## src/rtl/bus_arb_pkg.sv

```systemverilog
// Shared types for the round-robin bus_if arbiter: the byte-wide beat type
// and the two-state arbitration FSM encoding.
package bus_arb_pkg;

  typedef logic [7:0] byte_t;

  typedef enum logic {
    IDLE = 1'b0,
    BUSY = 1'b1
  } arb_state_e;

endpackage

```

## src/rtl/bus_if_arbiter_rr_pick.sv

```systemverilog
// Combinational round-robin picker: first set request at or after ptr_i,
// wrapping from NUM_REQ-1 back to 0.
module rr_pick #(
  parameter int NUM_REQ = 4,
  localparam int IW = $clog2(NUM_REQ)
) (
  input  logic [NUM_REQ-1:0] req_i,
  input  logic [IW-1:0]      ptr_i,
  output logic [NUM_REQ-1:0] gnt_o,
  output logic [IW-1:0]      idx_o,
  output logic               any_o
);

  logic found;
  int   j;

  always_comb begin
    gnt_o = '0;
    idx_o = '0;
    any_o = |req_i;
    found = 1'b0;
    j     = 0;
    for (int i = 0; i < NUM_REQ; i++) begin
      j = int'(ptr_i) + i;
      if (j >= NUM_REQ) j = j - NUM_REQ;
      if (!found && req_i[j]) begin
        found    = 1'b1;
        gnt_o[j] = 1'b1;
        idx_o    = IW'(j);
      end
    end
  end

endmodule

```

## src/rtl/bus_if_arbiter.sv

```systemverilog
// Round-robin arbiter sharing one byte-wide bus_if channel among NUM_REQ
// requesters with a per-grant burst limit. Optional BUS_ARB_LOCK_EN adds lock_i.
module bus_if_arbiter
  import bus_arb_pkg::*;
#(
  parameter int NUM_REQ   = 4,
  parameter int MAX_BEATS = 16,
  localparam int IW = $clog2(NUM_REQ),
  localparam int CW = $clog2(MAX_BEATS + 1)
) (
  input  logic                  clk,
  input  logic                  rst,
  input  logic [NUM_REQ-1:0]    req_i,
  input  byte_t [NUM_REQ-1:0]   req_data_i,
`ifdef BUS_ARB_LOCK_EN
  input  logic [NUM_REQ-1:0]    lock_i,
`endif
  output logic [NUM_REQ-1:0]    gnt_o,
  output logic                  bus_valid_o,
  output byte_t                 bus_data_o,
  input  logic                  bus_ready_i,
  output logic [IW-1:0]         bus_owner_o
);

  arb_state_e         state_q, state_d;
  logic [NUM_REQ-1:0] gnt_q, gnt_d;
  logic [IW-1:0]      owner_q, owner_d;
  logic [IW-1:0]      rr_ptr_q, rr_ptr_d;
  logic [CW-1:0]      beat_cnt_q, beat_cnt_d;

  logic [NUM_REQ-1:0] pick_gnt;
  logic [IW-1:0]      pick_idx;
  logic               pick_any;

  logic               beat_acc;
  logic               locked;
  logic               limit_hit;
  logic [CW-1:0]      cnt_inc;
  logic [IW-1:0]      next_ptr;

  rr_pick #(.NUM_REQ(NUM_REQ)) u_rr_pick (
    .req_i (req_i),
    .ptr_i (rr_ptr_q),
    .gnt_o (pick_gnt),
    .idx_o (pick_idx),
    .any_o (pick_any)
  );

  // Output mux is driven purely by the registered owner.
  always_comb begin
    bus_valid_o = 1'b0;
    bus_data_o  = 8'h00;
    if (state_q == BUSY) begin
      bus_valid_o = req_i[owner_q];
      bus_data_o  = req_data_i[owner_q];
    end
  end

`ifdef BUS_ARB_LOCK_EN
  assign locked = lock_i[owner_q];
`else
  assign locked = 1'b0;
`endif

  always_comb begin
    beat_acc  = bus_valid_o && bus_ready_i;
    cnt_inc   = (beat_cnt_q == CW'(MAX_BEATS)) ? beat_cnt_q : beat_cnt_q + CW'(1);
    limit_hit = beat_acc && (cnt_inc == CW'(MAX_BEATS)) && !locked;
    next_ptr  = (owner_q == IW'(NUM_REQ - 1)) ? '0 : owner_q + IW'(1);
  end

  always_comb begin
    state_d    = state_q;
    gnt_d      = gnt_q;
    owner_d    = owner_q;
    rr_ptr_d   = rr_ptr_q;
    beat_cnt_d = beat_cnt_q;
    case (state_q)
      IDLE: begin
        if (pick_any) begin
          gnt_d      = pick_gnt;
          owner_d    = pick_idx;
          beat_cnt_d = '0;
          state_d    = BUSY;
        end
      end
      BUSY: begin
        // A dropped request or a full burst hands the bus on after one idle cycle.
        if (!req_i[owner_q] || limit_hit) begin
          gnt_d      = '0;
          beat_cnt_d = '0;
          rr_ptr_d   = next_ptr;
          state_d    = IDLE;
        end else if (beat_acc) begin
          beat_cnt_d = cnt_inc;
        end
      end
      default: state_d = IDLE;
    endcase
  end

  always_ff @(posedge clk) begin
    if (rst) begin
      state_q    <= IDLE;
      gnt_q      <= '0;
      owner_q    <= '0;
      rr_ptr_q   <= '0;
      beat_cnt_q <= '0;
    end else begin
      state_q    <= state_d;
      gnt_q      <= gnt_d;
      owner_q    <= owner_d;
      rr_ptr_q   <= rr_ptr_d;
      beat_cnt_q <= beat_cnt_d;
    end
  end

  assign gnt_o       = gnt_q;
  assign bus_owner_o = owner_q;

`ifndef SYNTHESIS
  // A stalled owner must keep its request up and its byte steady.
  a_stall_stable: assert property (@(posedge clk) disable iff (rst)
    (state_q == BUSY && bus_valid_o && !bus_ready_i)
      |=> (req_i[owner_q] && bus_data_o == $past(bus_data_o)));
`endif

endmodule
```

## config.mk

```make
export PLATFORM = ihp-sg13g2
export DESIGN_NAME = bus_if_arbiter
export DESIGN_NICKNAME = d
export VERILOG_FILES = /design/src/rtl/bus_arb_pkg.sv /design/src/rtl/bus_if_arbiter_rr_pick.sv /design/src/rtl/bus_if_arbiter.sv
export SDC_FILE = /design/constraint.sdc
export NUM_CORES = 1
export LEC_CHECK = 0
export ABC_CLOCK_PERIOD_IN_PS = 2100
export BUFFER_PORTS_ARGS = -buffer_cell sg13g2_buf_2
export CAP_MARGIN = 15
export CELL_PAD_IN_SITES_DETAIL_PLACEMENT = 1
export CELL_PAD_IN_SITES_GLOBAL_PLACEMENT = 2
export CORE_MARGIN = 20
export CORE_UTILIZATION = 34
export CTS_BUF_LIST = sg13g2_buf_8
export CTS_CLUSTER_SIZE = 8
export DETAILED_ROUTE_END_ITERATION = 12
export MAX_ROUTING_LAYER = Metal4
export PLACE_DENSITY_LB_ADDON = 0.1
export SKIP_LAST_GASP = 1
export SLEW_MARGIN = 20
export SYNTH_ARGS = -nofsm -noshare
export SYNTH_HDL_FRONTEND = slang
export SYNTH_HIERARCHICAL = 1
export SYNTH_SLANG_ARGS = --single-unit
```

## constraint.sdc

```tcl
create_clock -name clk -period 2.1 [get_ports clk]
set_input_delay 0.21 -clock clk [delete_from_list [all_inputs] [get_ports clk]]
set_output_delay 0.21 -clock clk [all_outputs]
set_load 0.01 [all_outputs]
```

* Word level (Yosys, flattened, before mapping) *
Cells that the tools add are included.

storage, ports and cells
  output and inout bits = 15
  register bits = 14

operators by class
  reduce and logical (&&, ||, !) cells = 19
  magnitude comparators = 13
  bitwise gates (word level) = 4
  equality and inequality tests = 6
  mux-type cells = 53
  $add $sub $neg = 9

operator list
  operator                                                                               count
  32-bit by 1-bit greater-or-equal comparator with 1-bit output (second input constant)  4
  32-bit by 4-bit < comparator with 1-bit output (second input constant)                 4
  32-bit two-way mux                                                                     4
  32-bit by 4-bit greater-or-equal comparator with 1-bit output (second input constant)  3
  32-bit by 4-bit subtractor with 32-bit output (second input constant)                  3
  4-bit two-way mux                                                                      6
  5-bit two-way mux                                                                      4
  1-bit two-way mux                                                                      19
  8-bit binary-select mux with 2-bit select                                              1
  8-bit two-way mux                                                                      2
  4-bit bitwise OR                                                                       3
  1-bit binary-select mux with 2-bit select                                              5
  5-bit equality test (second input constant)                                            2
  2-bit two-way mux                                                                      5
  5-bit one-hot mux with 2 select lines                                                  1
  1-bit logical AND                                                                      9
  1-bit demux with 2-bit select                                                          4
  4-bit one-hot mux with 2 select lines                                                  1
  2-bit AND reduction                                                                    4
  2-bit by 2-bit adder with 3-bit output (second input constant)                         2
  5-bit by 1-bit adder with 5-bit output (second input constant)                         1
  1-bit logical NOT                                                                      4
  4-bit OR reduction                                                                     1
  2-bit by 3-bit subtractor with 4-bit output (second input constant)                    1
  other kinds (11)                                                                       11

* Longest topological paths before layout *
Gate-level depths: netlist of run 1.

  depth in word-level cells = 17
  gate-level depth with buffers = 6

* By module *
The synthesis of run 1 kept the hierarchy.

modules (own cells, without submodules)
  module          area an instance (µm²)  seq. area each (µm²)  cells each  times used
  bus_if_arbiter  1883.3                  685.8                 111         1
  rr_pick         312.1                   0.0                   32          1

* Least setup slack after synthesis of run 1 *
Ideal clock, no wire load.

  path kind = reg2out
  from = reg owner_q[0], in the netlist bus_owner_o[0]
  to = out bus_data_o[0]
  slack = 1.059 ns
  arrival = 0.831 ns
  stages on the path, launching flop included = 5
  path buffers = 2
  path through = dfrbpq_1 > buf_8 > buf_2 > mux4_1 > and2_1

between the ends
  cells in the longest elaborated chain, start to end = 3

RTL lines
  what                                       line                   text
  from (decl)                                bus_if_arbiter.sv:27   logic [IW-1:0] owner_q, owner_d;
  from (signal assigned)                     bus_if_arbiter.sv:112  owner_q <= owner_d;
  8-bit binary-select mux with 2-bit select  bus_if_arbiter.sv:55   bus_data_o = req_data_i[owner_q];
  8-bit two-way mux (implied by the code)    bus_if_arbiter.sv:55
  8-bit two-way mux                          bus_if_arbiter.sv:53   if (state_q == BUSY) begin
  to (decl)                                  bus_if_arbiter.sv:20   output byte_t bus_data_o,

No other way between the ends. The select of a mux whose other input is x is not followed.

* Worst setup path in the final report of run 1 *
  from = reg owner_q[0], in the netlist bus_owner_o[0]
  to = out bus_data_o[2]

Same word-level chain as after synthesis.

==> reports/metrics.cfg, run 1 <==
[floorplanning]
dieHeight_um = 120
fp.coreArea_sq_um = 6060
ios = 54
placementRows = 20
start_util = 0.362
taps = 0
fp.dieArea_sq_um = 14500
die_w_um = 120

[clock_tree]
clock_latency_ns = 0.13
cts_root_buf = buf_8
cts_setup_buffers = 0
cts_buffers = 3
ctsResizeCount = 0
postCtsHoldBufs = 0
cts_sinks = 14
htree_levels = 1
cts_buffer_depth = 2
clkSlewWorstSetupHoldPaths_ns = 0.03
cts_tree = built

[worst_setup_path]
path_delay_family = buffers and inverters
cpPeakStageDelay_ns = 0.34
slowest_stage = dfrbpq_1
cp-start-kind = register
path_class = register to output port
crit_chain = buf_1, mux4_1, and2_1, buf_2
required_ns = 1.89
cp_max_fo = 8
cp_data_arrival_time_ns = 1.21
r2r_start = beat_cnt_q[1]
r2r_end = rr_ptr_q[0]
crit_path_start = bus_owner_o[0]
reg2reg_depth = 4
r2r_slack_ns = 0.90
critPathCaptureType = output port
critPathBufInv = 2
path_depth = 4

[cells_and_area]
diodes = 0
fillers = 456
multi_input_area_sq_um = 1370
seqCellArea_sq_um = 686
layout.nets = 252
syn_to_final_growth_pct = 27.2
final_layout_size_suffix_gt1_frac = 0.284

[sta]
slew_headroom = 0.847
finalClockSkew_ns = 0.00281
hold_viol = 0
maxSlewViolCount = 0
timing.fmax_ghz = 0.705
whs_ns = 0.234
fin_tns_setup_ns = 0
setup_viol = 0
finalCritPeriodShare = 0.675
fin_crit_ns = 1.42
rsz0062_at_grt = no
tightest_slew_ns = 0.384
drv_fanout = 0

[synthesis]
synthCells = 143
synth_flop_cell = dfrbpq_1
yosys_register_bits = 14
synth_top_area_cell = dfrbpq_1
yosys.area.top_type_share = 0.312
ys_seq_area_frac = 0.312
syn_area_sq_um = 2200
synth_common_cells = o21ai_1 (17), dfrbpq_1 (14), nor2b_1 (14), and2_1 (13), a21oi_1 (12)
synth_most_common_cell = o21ai_1
avgSynthCellArea_sq_um = 15.4
synth_cell_type_count = 29
ys_top_cells_by_area = dfrbpq_1 (31%), mux4_1 (16%), o21ai_1 (7.0%)
synth.yosys.warnings = 4

[power_and_ir_drop]
p_comb_frac = 0.224
ir_drop_uv = 3370
swShare = 0.207
seqPwrFrac = 0.536
p_sw_w = 0.000150
p_int_w = 0.000573
clkPwrFrac = 0.240
power_leakage_nw = 195
power_density_nw_per_um2 = 259

[global_routing]
grt_pass1_wl_um = 8490
grt_max_degree = 9
grtUsageTotal = 0.0742
grt_overflow = 0
grt_pass1_vias = 1309
antenna_found_initial = 0

[route]
routed_wl_um = 5600
drc_errors = 0
dr.pass1.iters = 3
wl_per_cell_um = 26.5
drtIter0Drc = 30
dr_total_vias = 1179
detail-route-antenna-nets = 0
via_per_inst = 5.59

[run_status]
status = complete, no violations

[placed_design]
dp_hpwl_um = 4690
place_congestion = 0.667
io_buffers = 53

[hold_path]
hp-start = rst
holdPathEnd = beat_cnt_q[1]
hold_depth = 2
min_path_type = primary input to register

[run]
drv_cap = 0

[state kept, by name (all words and copies together) (netlist names)]
| signal | cells |
|---|---|
| beat_cnt_q | 5 |
| gnt_o | 4 |
| bus_owner_o | 2 |
| rr_ptr_q | 2 |
| state_q | 1 |
[routing by layer]
layer,vias up,global-route usage,routed length (um)
Metal2,523,0.146,3300
Metal1,656,-,-
Metal3,0,0.0758,2300
Metal4,0,0,0
Metal5,-,-,0
[cell usage in the layout, fill, tap and decap left out, types with 4 or more instances in the layout]
| master | instances |
|---|---|
| buf_2 | 53 |
| o21ai_1 | 17 |
| nor2b_1 | 14 |
| dfrbpq_1 | 14 |
| tiehi | 14 |
| and2_1 | 13 |
| a21oi_1 | 12 |
| nor2_1 | 11 |
| mux4_1 | 9 |
| nand2_1 | 7 |
| buf_1 | 7 |
| inv_1 | 6 |
| nand3_1 | 5 |
| nand2b_1 | 5 |
| mux2_1 | 4 |
| a221oi_1 | 4 |
[power by group through the flow]
| stage | clock, W | combinational (W) | sequential (W) |
|---|---|---|---|
| 2_1_floorplan | 0 | 0.000111 | 0.000387 |
| 4_1_cts | 0.000176 | 0.000164 | 0.000388 |
| 5_1_grt | 0.000186 | 0.000176 | 0.000389 |
| 6_report | 0.000174 | 0.000162 | 0.000388 |
| 3_5_place_dp | 0 | 0.000163 | 0.000391 |
| 3_3_place_gp | 0 | 0.000160 | 0.000391 |
[final cells by class]
type                            count  share of cell area
Multi-Input combinational cell    114               0.491
Inverter                            6              0.0117
Timing Repair Buffer               60               0.190
Tie cell                           14              0.0364
Clock buffer                        3              0.0253
Sequential cell                    14               0.246
[how the worst max path moves through the flow]
stage	endpoint	slack, ns
2_1_floorplan	bus_data_o[0]	1.06
3_3_place_gp	bus_data_o[2]	0.84
3_5_place_dp	bus_data_o[2]	0.80
4_1_cts	bus_data_o[2]	0.65
5_1_grt	bus_data_o[2]	0.61
6_report	bus_data_o[2]	0.68
[metrics by stage]
stage | total power, W | utilization | cell area (sq um) | instances | worst slack, ns
6_report | 0.000723 | 0.461 | 2790 | 211 | 0.682
5_1_grt | 0.000751 | 0.461 | 2790 | 211 | 0.607
4_1_cts | 0.000728 | 0.461 | 2790 | 211 | 0.653
3_5_place_dp | 0.000555 | 0.449 | 2720 | 208 | 0.804
3_3_place_gp | 0.000551 | 0.449 | 2720 | 208 | 0.842
2_1_floorplan | 0.000498 | - | 2290 | 156 | 1.06
[cell families (layout without fill, tap and decap cells)]
| group | after synthesis | count (layout) | share of synthesized area |
|---|---|---|---|
| and+or+nand+nor | 63 | 63 | 0.258 |
| muxes | 13 | 13 | 0.189 |
| xor gates and xnor gates | 1 | 1 | 0.00661 |
| AOI/OAI and AO/OA | 37 | 37 | 0.170 |
| buffers and inverters | 14 | 69 | 0.0603 |
| DFF | 14 | 14 | 0.312 |
| other | 1 | 14 | 0.00331 |
(Power assumes the default switching activity.)
==> run 2, diff against run 1 <==
--- a/config.mk
+++ b/config.mk
@@ -5,13 +5,13 @@
 export SDC_FILE = /design/constraint.sdc
 export NUM_CORES = 1
 export LEC_CHECK = 0
-export ABC_CLOCK_PERIOD_IN_PS = 2100
+export ABC_CLOCK_PERIOD_IN_PS = 1210
 export BUFFER_PORTS_ARGS = -buffer_cell sg13g2_buf_2
 export CAP_MARGIN = 15
 export CELL_PAD_IN_SITES_DETAIL_PLACEMENT = 1
 export CELL_PAD_IN_SITES_GLOBAL_PLACEMENT = 2
 export CORE_MARGIN = 20
-export CORE_UTILIZATION = 34
+export CORE_UTILIZATION = 28
 export CTS_BUF_LIST = sg13g2_buf_8
 export CTS_CLUSTER_SIZE = 8
 export DETAILED_ROUTE_END_ITERATION = 12
==> constraint.sdc (replaced) <==
create_clock -name clk -period 1.21 [get_ports clk]
set_input_delay 0.121 -clock clk [delete_from_list [all_inputs] [get_ports clk]]
set_output_delay 0.121 -clock clk [all_outputs]
set_load 0.01 [all_outputs]
==> run 2 against run 1 <==
- first-iteration DRC count increased by 93%
- highest routed layer is now Metal4
- routed wire length increased by 3.0%
- sequential power increased by 72%
- critical endpoint unchanged
- core utilization decreased by 7.3 points
- clock skew about the same
==> reports/metrics.cfg, run 2 (same netlist as run 1, synthesis figures left out) <==
[clock_tree]
clock_latency_ns = 0.13  ; about the same
postCtsHoldBufs = 0  ; unchanged
cts_root_buf = buf_8  ; unchanged
htree_levels = 1  ; unchanged
cts_sinks = 14  ; unchanged
clkSlewWorstSetupHoldPaths_ns = 0.03  ; about the same
cts_buffer_depth = 2  ; unchanged
cts_tree = built  ; unchanged
cts_buffers = 3  ; unchanged

[worst_setup_path]
cp-start-kind = register  ; unchanged
cp_data_arrival_time_ns = 0.99  ; was 1.21 ns
crit_path_start = bus_owner_o[0]  ; unchanged
critPathCaptureType = output port  ; unchanged
cp_max_fo = 8  ; unchanged
cpPeakStageDelay_ns = 0.25  ; was 0.34 ns
r2r_start = beat_cnt_q[2]  ; was beat_cnt_q[1]
path_delay_family = buffers and inverters  ; unchanged
crit_chain = buf_4, mux4_1, and2_1, buf_2  ; was buf_1, mux4_1, and2_1, buf_2
path_class = register to output port  ; unchanged
critPathBufInv = 2  ; unchanged
required_ns = 1.09  ; was 1.89 ns
slowest_stage = dfrbpq_1  ; unchanged

[sta]
timing.fmax_ghz = 0.901
maxSlewViolCount = 0  ; unchanged
finalCritPeriodShare = 0.917
worst_slack_ns = 0.101  ; was 0.682 ns
rsz0062_at_grt = no  ; unchanged
drv_fanout = 0  ; unchanged
tightest_slew_ns = 0.319  ; was 0.384 ns
fin_crit_ns = 1.11
hold_viol = 0  ; unchanged
slew_headroom = 0.873  ; was 0.847
setup_viol = 0  ; unchanged
finalClockSkew_ns = 0.00308  ; was 0.00281 ns
fin_tns_setup_ns = 0  ; unchanged

[route]
drtIter0Drc = 58  ; was 30
detail-route-antenna-nets = 0  ; unchanged
via_per_inst = 5.65  ; was 5.59
routed_wl_um = 5760  ; was 5600 um
dr.pass1.iters = 4  ; was 3
dr_total_vias = 1227  ; was 1179
drc_errors = 0  ; unchanged
wl_per_cell_um = 26.6  ; was 26.5 um

[floorplanning]
placementRows = 22  ; was 20
taps = 0  ; unchanged
start_util = 0.299  ; was 0.362
ios = 54  ; unchanged
die_w_um = 129  ; was 120 um
dieHeight_um = 129  ; was 120 um
fp.dieArea_sq_um = 16500  ; was 14500 sq um
fp.coreArea_sq_um = 7340  ; was 6060 sq um

[cells_and_area]
syn_to_final_growth_pct = 29.6  ; was 27.2%
stdcell_count = 217  ; was 211
layout.nets = 258  ; was 252
most-common-layout-cells = buf_2 (53), o21ai_1 (17), nor2b_1 (14), dfrbpq_1 (14), tiehi (14)  ; unchanged
regMostFlops = beat_cnt_q  ; unchanged
final_layout_size_suffix_gt1_frac = 0.286  ; was 0.284
diodes = 0  ; unchanged
fillers = 562  ; was 456
largest_reg_flops = 5  ; unchanged
final_common_cell = buf_2  ; unchanged

[placed_design]
dp_hpwl_um = 4920  ; was 4690 um
io_buffers = 53  ; unchanged
place_inst = 214  ; was 208
place_congestion = 0.620  ; was 0.667
pre_cts_slack_ns = 0.134  ; was 0.804 ns

[power_and_ir_drop]
power_density_nw_per_um2 = 441  ; was 259 nW/um^2
ir_drop_uv = 4570  ; was 3370 uV
power_w = 0.00125  ; was 0.000723 W
power_leakage_nw = 270  ; was 195 nW

[run_status]
status = complete, no violations  ; unchanged

[global_routing]
grt_pass1_wl_um = 8550  ; was 8490 um
globalRoutemetal3Util = 0.0772  ; was 0.0758
grt_max_degree = 9  ; unchanged
grt.busiest_layer = Metal2  ; unchanged
grt_overflow = 0  ; unchanged
grtUsageTotal = 0.0653  ; was 0.0742
grtUsagemetal4 = 0  ; unchanged
antenna_found_initial = 0  ; unchanged
use_metal2 = 0.115  ; was 0.146
grt_pass1_vias = 1314  ; was 1309

[hold_path]
hp-start = rst  ; unchanged
min_path_type = primary input to register  ; unchanged

[run]
drv_cap = 0  ; unchanged

[run 2: what timing repair did]
item	CTS	global route
setup buffers	0	0
resized for setup	0	2
endpoints found under the setup margin	0	6
[run 2: power breakdown]
group	internal (W)	switching (W)
Combinational	0.000163	0.000129
Clock	0.000183	0.000112
Sequential	0.000653	0.0000144
Total	0.000999	0.000255
[run 2: final timing paths]
check                        to  slack [ns]  depth (start not counted)
setup / recovery  bus_data_o[2]        0.10                          4
setup reg to reg    rr_ptr_q[1]        0.12                          4
hold / removal         gnt_o[2]        0.25                          4
hold reg to reg   beat_cnt_q[4]        0.31                          2
[run 2: per-layer routing]
layer / vias up / wire [um]
Metal1: 671 / -
Metal2: 544 / 3060
Metal3: 12 / 2640
Metal4: 0 / 64
Metal5: - / 0
[run 2: worst register-to-register path: stages (launching register included)]
cell and delay [ns]:
dfrbpq_1 0.25, and4_1 0.20, a22oi_1 0.20, a21oi_2 0.15, mux2_1 0.18
[run 2: final cells by class]
type | instances | area [sq um] | share of cell area
clock buffers | 3 | 70.8 | 0.0249
tie cells | 14 | 102 | 0.0357
repair buffers | 66 | 582 | 0.205
multi-input cells | 114 | 1370 | 0.482
inverters | 6 | 32.7 | 0.0115
flip-flops and latches | 14 | 686 | 0.241
[run 2: metrics by stage]
stage | cell area, sq um | utilization | hold WS, ns
final | 2840 | 0.387 | 0.251
after global routing | 2840 | 0.387 | 0.277
after CTS | 2840 | 0.386 | 0.249
after detailed placement | 2770 | 0.377 | 0.310
after global placement | 2770 | 0.377 | 0.300
after floorplan | 2290 | - | 0.274
==> run 3, diff against run 2 <==
--- a/config.mk
+++ b/config.mk
@@ -16,7 +16,7 @@
 export CTS_CLUSTER_SIZE = 8
 export DETAILED_ROUTE_END_ITERATION = 12
 export MAX_ROUTING_LAYER = Metal4
-export PLACE_DENSITY_LB_ADDON = 0.1
+export PLACE_DENSITY_LB_ADDON = 0.12
 export SKIP_LAST_GASP = 1
 export SLEW_MARGIN = 20
 export SYNTH_ARGS = -nofsm -noshare
==> run 3 against run 2 <==
- global-route usage rose by 0.21 points
- largest cell class unchanged
- total power rose by 0.25%
- sequential cell count is the same
- maximum frequency is 3.4% lower
- via count fell by 1.2%
- sequential power barely moved
- first-iteration DRC count rose by 24%
- combinational power increased by 1%
- core utilization is 0.22 points lower
==> reports/metrics.cfg, run 3 (same netlist as run 1, synthesis figures left out) <==
[floorplanning]
placementRows = 22  ; unchanged
fp.dieArea_sq_um = 16500  ; unchanged
dieHeight_um = 129  ; unchanged
fp.coreArea_sq_um = 7340  ; unchanged
die_w_um = 129  ; unchanged
start_util = 0.299  ; unchanged
ios = 54  ; unchanged
taps = 0  ; unchanged

[cells_and_area]
largest_reg_flops = 5  ; unchanged
fillers = 551  ; was 562
regMostFlops = beat_cnt_q  ; unchanged
diodes = 0  ; unchanged
stdcell_count = 214  ; was 217
final_layout_size_suffix_gt1_frac = 0.290  ; was 0.286
layout.nets = 255  ; was 258
final_common_cell = buf_2  ; unchanged
multi_input_area_sq_um = 1370  ; about the same
seqCellArea_sq_um = 686  ; unchanged
syn_to_final_growth_pct = 28.8  ; was 29.6%
most-common-layout-cells = buf_2 (53), o21ai_1 (17), nor2b_1 (14), dfrbpq_1 (14), tiehi (14)  ; unchanged

[placed_design]
place_congestion = 0.607  ; was 0.620
pre_cts_slack_ns = 0.0998  ; was 0.134 ns
dp_hpwl_um = 5000  ; was 4920 um
io_buffers = 53  ; unchanged
place_inst = 211  ; was 214

[route]
drtIter0Drc = 72  ; was 58
wl_metal3_um = 2440  ; was 2640 um
wl_per_cell_um = 27.3  ; was 26.6 um
detail-route-antenna-nets = 0  ; unchanged
wl_metal2_um = 3400  ; was 3060 um
dr.pass1.iters = 4  ; unchanged
routed_wl_um = 5850  ; was 5760 um
via_per_inst = 5.66  ; was 5.65
wl_metal4_um = 15  ; was 64 um
dr_total_vias = 1212  ; was 1227
drc_errors = 0  ; unchanged

[worst_setup_path]
required_ns = 1.09  ; about the same
cp_data_arrival_time_ns = 1.03  ; was 0.99 ns
critPathCaptureType = output port  ; unchanged
cp-start-kind = register  ; unchanged
cp_max_fo = 7  ; was 8
path_class = register to output port  ; unchanged

[power_and_ir_drop]
p_comb_frac = 0.234  ; was 0.232
ir_drop_uv = 2720  ; was 4570 uV
seqPwrFrac = 0.531  ; was 0.532
power_density_nw_per_um2 = 445  ; was 441 nW/um^2
swShare = 0.205  ; was 0.203
clkPwrFrac = 0.235  ; was 0.236
p_int_w = 0.000999  ; about the same
p_sw_w = 0.000258  ; was 0.000255 W
power_leakage_nw = 275  ; was 270 nW

[clock_tree]
cts_tree = built  ; unchanged
cts_buffer_depth = 2  ; unchanged
cts_buffers = 3  ; unchanged
ctsResizeCount = 1  ; was 0
cts_sinks = 14  ; unchanged
htree_levels = 1  ; unchanged
clkSlewWorstSetupHoldPaths_ns = 0.03  ; about the same
cts_root_buf = buf_8  ; unchanged
clock_latency_ns = 0.13  ; about the same
postCtsHoldBufs = 0  ; unchanged
cts_setup_buffers = 0  ; unchanged

[sta]
worst_slack_ns = 0.0619  ; was 0.101 ns
finalCritPeriodShare = 0.949  ; was 0.917
hold_viol = 0  ; unchanged
maxSlewViolCount = 0  ; unchanged
fin_tns_setup_ns = 0  ; unchanged
rsz0062_at_grt = no  ; unchanged
slew_headroom = 0.869  ; was 0.873
tightest_slew_ns = 0.330  ; was 0.319 ns
setup_viol = 0  ; unchanged
fin_crit_ns = 1.15  ; was 1.11 ns
timing.fmax_ghz = 0.871  ; was 0.901 GHz
drv_fanout = 0  ; unchanged
finalClockSkew_ns = 0.000992  ; was 0.00308 ns

[global_routing]
grt_pass1_wl_um = 8950  ; was 8550 um
grt_pass1_vias = 1343  ; was 1314
grt_overflow = 0  ; unchanged
antenna_found_initial = 0  ; unchanged
grtUsageTotal = 0.0674  ; was 0.0653
grt_max_degree = 9  ; unchanged

[run_status]
status = complete, no violations  ; unchanged

[run]
drv_cap = 0  ; unchanged

[hold_path]
min_path_type = primary input to register  ; unchanged

## run 3: cell types whose count changed in the layout (fill, tap and decap cells not counted), sizes merged
| cell | before | now |
|---|---|---|
| buf | 69 | 66 |
## run 3: layout make-up
type,instances,share of cell area
inverter,6,0.0115
sequential,14,0.242
timing repair buffer,63,0.201
clock buffer,3,0.0250
tie,14,0.0359
multi-input combinational,114,0.484
## run 3: stage by stage
step	total power [W]	hold slack [ns]	instance area, sq um	util
floorplan	0.000864	0.274	2290	-
global placement	0.000961	0.303	2750	0.374
detailed placement	0.000971	0.311	2750	0.374
CTS	0.00127	0.258	2820	0.384
global route	0.00131	0.293	2830	0.385
finish	0.00126	0.258	2830	0.385
## run 3: power by group through the flow
stage                     combinational [W]  clock (W)  sequential [W]
after floorplan                    0.000193          0        0.000671
after global placement             0.000288          0        0.000673
after detailed placement           0.000296          0        0.000674
after CTS                          0.000298   0.000302        0.000668
after global routing               0.000321   0.000315        0.000670
final                              0.000295   0.000295        0.000668
## run 3: worst max-delay path: stages (launching register included)
cell and delay, ns:
dfrbpq_1 0.21, buf_4 0.15, buf_4 0.14, mux4_1 0.23
and2_1 0.08, buf_2 0.08
## run 3: worst paths after layout
check                                      to  depth (start not counted)           start  slack (ns)
worst min-delay path                 gnt_o[1]                          4             rst        0.26
worst max-delay path            bus_data_o[7]                          5  bus_owner_o[0]        0.06
worst max register to register    rr_ptr_q[1]                          4   beat_cnt_q[1]        0.10
worst min register to register  beat_cnt_q[4]                          2   beat_cnt_q[4]        0.32
## run 3: routing by layer
metal	vias up	track usage	share of wire
Metal1	663	-	-
Metal2	543	0.127	0.58
Metal3	6	0.0732	0.42
Metal4	0	0	0.0026
Metal5	-	-	0
